`config.mk`:
```
export PLATFORM = asap7
export DESIGN_NAME = icache_ctrl
export DESIGN_NICKNAME = d
export VERILOG_FILES = /design/src/rtl/icache_ctrl.sv
export SDC_FILE = /design/constraint.sdc
export NUM_CORES = 2
export LEC_CHECK = 0
export ABC_AREA = 1
export ABC_CLOCK_PERIOD_IN_PS = 930
export BUFFER_PORTS_ARGS = -buffer_cell BUFx2_ASAP7_75t_R
export CORE_AREA = 2 2 63.9 125.8
export CORNER = BC
export CTS_BUF_LIST = BUFx2_ASAP7_75t_R BUFx4_ASAP7_75t_R BUFx8_ASAP7_75t_R
export DETAILED_ROUTE_END_ITERATION = 16
export DIE_AREA = 0 0 65.9 127.8
export REMOVE_ABC_BUFFERS = 1
export SYNTH_ARGS = -nofsm -noshare
export SYNTH_HDL_FRONTEND = slang
export SYNTH_SLANG_ARGS = --single-unit
```
`constraint.sdc`:
```
# times in ps, capacitances in fF
create_clock -name clk -period 930 [get_ports clk]
set_input_delay 186 -clock clk [delete_from_list [all_inputs] [get_ports clk]]
set_output_delay 186 -clock clk [all_outputs]
set_load 1 [all_outputs]
```
`src/rtl/icache_ctrl.sv`:
```
// Direct-mapped instruction cache with a four-beat line-fill controller.
// Optional hit/miss statistics counters are enabled with ICACHE_STATS_EN.
module icache_ctrl #(
    parameter int LINES = 16
) (
    input  logic         clk,
    input  logic         reset,
    input  logic [31:0]  Pc_in,
    input  logic         Rd_en,
    input  logic         Jmp_branch_valid,
    output logic [127:0] Dout,
    output logic         Dout_valid,
    output logic         Mem_req,
    output logic [31:0]  Mem_addr,
    input  logic         Mem_ack,
    input  logic [31:0]  Mem_data,
    input  logic         Mem_data_valid
`ifdef ICACHE_STATS_EN
    ,
    output logic [15:0]  Hit_count,
    output logic [15:0]  Miss_count
`endif
);
    localparam int IDX = $clog2(LINES);
    localparam int TW  = 30 - IDX;

    typedef enum logic [1:0] {IDLE, REQ, FILL, INSTALL} state_t;

    state_t            state;
    logic [LINES-1:0]  valid;
    logic [TW-1:0]     tag_mem  [LINES];
    logic [127:0]      data_mem [LINES];
    logic [3:0][31:0]  fill_buf;
    logic [TW-1:0]     miss_tag;
    logic [IDX-1:0]    miss_idx;
    logic [1:0]        beat;

    logic [IDX-1:0]    idx;
    logic [TW-1:0]     tag;
    logic              present;
    logic              hit;
    logic              miss;
    logic              unused_ok;

    assign idx       = Pc_in[IDX+1:2];
    assign tag       = Pc_in[31:IDX+2];
    assign unused_ok = ^Pc_in[1:0];

    // Lookups are only honoured in IDLE; a redirect masks both hit and miss.
    assign present    = valid[idx] && (tag_mem[idx] == tag);
    assign hit        = (state == IDLE) && Rd_en && present && !Jmp_branch_valid;
    assign miss       = (state == IDLE) && Rd_en && !present && !Jmp_branch_valid;
    assign Dout_valid = hit;
    assign Dout       = hit ? data_mem[idx] : '0;
    assign Mem_addr   = {miss_tag, miss_idx, 2'b00};

    always_ff @(posedge clk) begin
        if (!reset) begin
            state    <= IDLE;
            valid    <= '0;
            miss_tag <= '0;
            miss_idx <= '0;
            beat     <= '0;
            Mem_req  <= 1'b0;
        end else begin
            case (state)
                IDLE: if (miss) begin
                    miss_tag <= tag;
                    miss_idx <= idx;
                    Mem_req  <= 1'b1;
                    state    <= REQ;
                end
                REQ: if (Mem_ack) begin
                    Mem_req <= 1'b0;
                    beat    <= '0;
                    state   <= FILL;
                end
                FILL: if (Mem_data_valid) begin
                    beat <= beat + 2'd1;
                    if (beat == 2'd3)
                        state <= INSTALL;
                end
                INSTALL: begin
                    valid[miss_idx] <= 1'b1;
                    state           <= IDLE;
                end
                default: state <= IDLE;
            endcase
        end
    end

    // Storage arrays carry no reset; the valid bits alone gate their use.
    always_ff @(posedge clk) begin
        if (state == FILL && Mem_data_valid)
            fill_buf[beat] <= Mem_data;
        if (state == INSTALL) begin
            data_mem[miss_idx] <= fill_buf;
            tag_mem[miss_idx]  <= miss_tag;
        end
    end

`ifdef ICACHE_STATS_EN
    always_ff @(posedge clk) begin
        if (!reset) begin
            Hit_count  <= '0;
            Miss_count <= '0;
        end else begin
            if (hit && Hit_count != 16'hFFFF)
                Hit_count <= Hit_count + 16'd1;
            if (miss && Miss_count != 16'hFFFF)
                Miss_count <= Miss_count + 16'd1;
        end
    end
`endif

endmodule

```
; Yosys cells after proc, flatten, opt, wreduce, memory -nomap -nowiden
; Memories as Yosys holds them, arrays and structs flattened.
; Index checks and enable logic that the tools add are counted.
[classes]
add_sub_neg = 1
n_lt_le_gt_ge = 5
n_eq_ne = 9
muxes = 21
bitwise_logic = 1
reduce_logical = 18
[ops]
columns = operator, n
row1 = $bwmux W128, 1
row2 = $mux W128, 1
row3 = $demux W32 S2, 1
row4 = $mux W32, 1
row5 = $eq A26 B26 Y1, 1
row6 = $or A16 B16 Y16, 1
row7 = $mux W2, 6
row8 = $lt A4 B5 Y1 const B, 2
row9 = $logic_and A1 B1 Y1, 9
row10 = $ne A2 B2 Y1 const B, 4
row11 = $pmux W2 S4, 1
row12 = $eq A2 B2 Y1 const B, 3
row13 = $mux W1, 6
row14 = $reduce_and A3 Y1, 2
row15 = $bmux W1 S4, 1
row16 = $demux W1 S4, 1
row17 = $ge A4 B1 Y1 const B, 1
row18 = $pmux W2 S2, 1
row19 = $reduce_and A4 Y1, 1
row20 = $reduce_bool A2 Y1, 2
row21 = $lt A2 B3 Y1 const B, 1
row22 = $add A2 B1 Y2 const B, 1
row23 = $eq A2 B1 Y1 const B, 1
row24 = $ge A2 B1 Y1 const B, 1
row25 = 4 further kinds, 5
[word_totals]
ff_bits = 179
ramBits = 2464
inputBits = 70
memories = 2
[memory_table]
columns = name, depth, word_bits, read_ports, rd_clocked_by_memory_dff, write_ports, line
row1 = data_mem, 16, 128, 1, 0, 1, 32  ; logic [127:0] data_mem [LINES];
row2 = tag_mem, 16, 26, 1, 0, 1, 31  ; logic [TW-1:0] tag_mem [LINES];

; Logic depth before layout (Yosys ltp)
[logic_depth]
word_depth = 8
depth_mapped = 19

; Worst setup path before layout
; No wires, ideal clock.
[synth_timing]
kind = input-to-output
start = in Pc_in[2]
end = out Dout[100]
arrival_ps = 433.4
setup_slack_ps = 310.6
path_stages = 16
path_buffers = 6
cell_sequence = BUFx6f -> BUFx12f -> BUFx4f -> BUFx4f -> AOI211x1 -> OAI21x1 -> NAND2x1 -> NAND2x1 -> XNOR2x2 -> AND3x1 -> NAND2x1 -> NOR3x1 -> NAND3x2 -> BUFx12f -> BUFx12f -> NOR2x2
[synth_between]
elab_chain_cells = 6
word_cells_on_any_way = 9
cone_classes = 1 x eq/ne / 3 x mux / 3 x reduce/logical / 2 x memory
[synth_rtl]
columns = item, line
row1 = start: declaration, 8  ; input logic [31:0] Pc_in,
row2 = $mem_v2 Z16 W26 / $bmux W1 S4 (equally long branches), n/a
row3 = $eq A26 B26 Y1 / $mux W1 (equally long branches), 50  ; assign present = valid[idx] && (tag_mem[idx] == tag);
row4 = $logic_and A1 B1 Y1, 50
row5 = $logic_and A1 B1 Y1 (2 in series), 51  ; assign hit = (state == IDLE) && Rd_en && present && !Jmp_branch_valid;
row6 = $mux W128 (*), 54  ; assign Dout = hit ? data_mem[idx] : '0;
row7 = end: declaration, 11  ; output logic [127:0] Dout,
; Every way passes the cells marked *; elsewhere a longest branch is shown, timed or not. The select of a mux whose other input is x is not followed.

; Final worst setup path
[layout_timing]
start = in Pc_in[2]
end = out Dout[78]
; Same word-level chain as after synthesis.

==> results.md <==
* Pwr/cell area at 6965 nW/um^2
* Core Area at about 7600 sq um
* Root Driver: BUFx8
* Critical R2R Launch: miss_idx[3]$_SDFFE_PN0P_
* Seq cells post-synth at 2643
* Cells taking the most area after synthesis: DFFHQNx1, AO21x1, NOR2x1, BUFx2, OAI21x1
* # diodes at 0
* CP endpoint kind: output port
* Synth top area share at 43.95%
* Synth area leader: DFFHQNx1
* Maximum clock frequency at 1.091 GHz
* Routed Antenna Nets at 0
* Crit-path cells: BUFx8 -> INVx11 -> BUFx16f -> BUFx6f -> BUFx6f -> AO21x1 -> AO21x1 -> AO21x1 -> AND2x2 -> AO32x1 -> NOR2x2 -> BUFx2
* Post-DP HPWL at 28660 um
* Failing checks: max-slew violations
* Cell Rows at 457
* CTS tree: built
* Number of global-route vias before repair at 107343
* Largest net degree at the start of global routing at 120
* Cell count after synthesis at between 10000 and 15000
* Area occupied by registers at 770.7 sq um
* Post-CTS Setup Bufs at 0
* Slew Limit Fails at 202
* Detailed-route vias per instance at 7.991
* Placed Cells at 14450
* Worst slew pin tran at 542.6 ps
* Clk sinks at roughly 2600
* Layout Skew at approximately 12 ps
* Worst skew pair latency at 109 ps
* Total global routing overflow at 0
* Final Setup Violations at 0
* Fin. Hold Viols at 0
* Final period utilization at 98.52%
* First-pass detailed-route iteration total at 5
* Max Cap Viol at 0
* Nets at 13464
* Critical Path Start: Pc_in[2]
* H-tree depth at 5
* Share of cells above drive strength 1 at between 10% and 20%
* DIE AREA at approximately 8400 sq um
* # DRC at 0
* Area occupied by multi-input gates at roughly 860 sq um
* Total power at around 13 mW
* Design Area, Final at 1822 sq um
* DIE WIDTH at 65.90 um
* Finished Layout Cells at 14994
* Initial core utilization at 22.98%
* I/O pins at around 230
* M2 wire length at 18860 um
* WL M3 at 24450 um
* CP required at roughly 740 ps
* Final design utilization at 23.88%
* Wire per inst at 3.218 um
* Crit path launch type: input pin
* Most common cell after layout, fill and taps aside: AO21x1
* Avg Inst Size Synth at ~0.13 sq um
* Unique masters post-synth at 33
* Cell mode on critical path: AO21x1
* Worst slack at placement at 64.10 ps
* Normalized max-slew margin at -69.55%
* M4 wire length at 3937 um
* Worst Reg2Reg Path Length in Cells at 7
* Hold WS at 37.41 ps
* Die Height at between 100 and 150 um
* Num CTS Buffers at 310
* CTS Hold Bufs at 0
* Via count at 119824
* RSZ-0062 raised after global routing: false
* DP Area at about 1700 sq um
* CP max FO at 102
* CP endpoint: Dout[78]
* PortBufs at 227
* Clk buf depth at 4
* Most frequent cells in the layout: AO21x1, NOR2x1, DFFHQNx1
* Peak supply drop at around 1.8 mV
* Highest-delay cell along the critical path: AO21x1
* First-pass GRT wire length at between 60000 and 70000 um
* Tmin final at 916.2 ps
* PnR worst setup slack at 13.77 ps
* Leakage at 1078 nW
* Sequential area share after synthesis at a little over two fifths
* All-Layer GR Usage at between 6 and 7%
* RR Endpoint: data_mem[13][91]$_DFFE_PP_
* Post_cts resized at 0
* Mapped Area at 1753 sq um
* Outcome: finished, violations left
* Final RePlAce weighted congestion at 0.5424
* Reg clk slew, reported paths at 12 ps
* Routed wire length at 48250 um
* Layout fillers at 31721
* Yosys warnings at 1
* Setup_tns at 0 ps
* DRT iter0 DRCs at ~2300
* Slowest stage delay, CP at 56 ps
* Min-delay worst type: reg -> reg
* Area grow syn2layout at 3.907%
* R2r setup slk at 459 ps
* Signal arrival time at the worst endpoint at 730 ps
* CP Class: in -> out
## synthesized netlist by cell type
master	count
AO21x1	4861
NOR2x1	2687
DFFHQNx1	2643
BUFx2	1180
INVx1	538
OAI21x1	353
NAND2x1	330
AOI21x1	311
AND2x2	211
OA21x2	155
AND3x1	115
AO32x1	113
NOR2x2	109
OR2x2	63
BUFx3	54
NAND3x1	33
AOI211x1	22
BUFx4f	16
BUFx6f	16
BUFx12f	14
BUFx5	11
NOR3x1	7
OR4x1	7
OA22x2	6
BUFx4	4
INVx2	2
INVx3	2
OA211x2	2
OR3x1	2
XNOR2x2	2
AOI221x1	1
NAND3x2	1
TIELOx1	1
## sequential cells by signal, summed over array words and instances, names as in the netlist
register	flops
data_mem	2048
tag_mem	416
fill_buf	128
miss_tag	26
valid	16
miss_idx	4
beat	2
state	2
Mem_req	1
## layout make-up
cell class | instances | area share [%]
multi-input combinational | 9391 | 47.19
sequential | 2643 | 42.30
clock buffer | 490 | 4.084
timing repair buffer | 504 | 2.600
tap | 1373 | 2.197
inverter | 542 | 1.324
clock inverter | 49 | 0.3041
tie | 2 | 0.004801
## worst min path at each step
stage / start / end / slack, ps / cells after the start
2_1_floorplan: valid[5]$_SDFFE_PN0P_ / valid[5]$_SDFFE_PN0P_ / 36 / 1
3_3_place_gp: valid[5]$_SDFFE_PN0P_ / valid[5]$_SDFFE_PN0P_ / 37 / 1
3_5_place_dp: valid[5]$_SDFFE_PN0P_ / valid[5]$_SDFFE_PN0P_ / 37 / 1
4_1_cts: valid[5]$_SDFFE_PN0P_ / valid[5]$_SDFFE_PN0P_ / 38 / 1
5_1_grt: valid[5]$_SDFFE_PN0P_ / valid[5]$_SDFFE_PN0P_ / 39 / 1
6_report: valid[5]$_SDFFE_PN0P_ / valid[5]$_SDFFE_PN0P_ / 37 / 1
## metal layers
layer / up-vias / GRT usage, % / share of wire (%)
M4: 599 / 1.170 / 8.2
M3: 5936 / 14.38 / 51
M6: 0 / 0 / 0.0083
M1: 45298 / - / -
M7: - / 0 / 0
M5: 6 / 0.9947 / 2.1
M2: 67985 / 15.15 / 39
## cell families after synthesis
group	Yosys count	share of synthesized area (%)
xor+xnor	2	0.01829
other cells	1	0.002494
compound gates	5824	30.62
buf+inv	1837	7.078
flops	2643	43.95
simple gates	3565	18.33
## critical path, delay by kind of cell
family	cells	cell delay, ps
buffers and inverters	6	155
AO/OA/AOI/OAI	4	117
AND/OR/NAND/NOR	2	24
## where the power goes
| part | internal [mW] | switching (mW) |
|---|---|---|
| sequential | 5.80 | 0.570 |
| clock | 2.01 | 1.62 |
| combinational | 1.42 | 1.27 |
No activity file was read; power rests on OpenSTA's default activity.
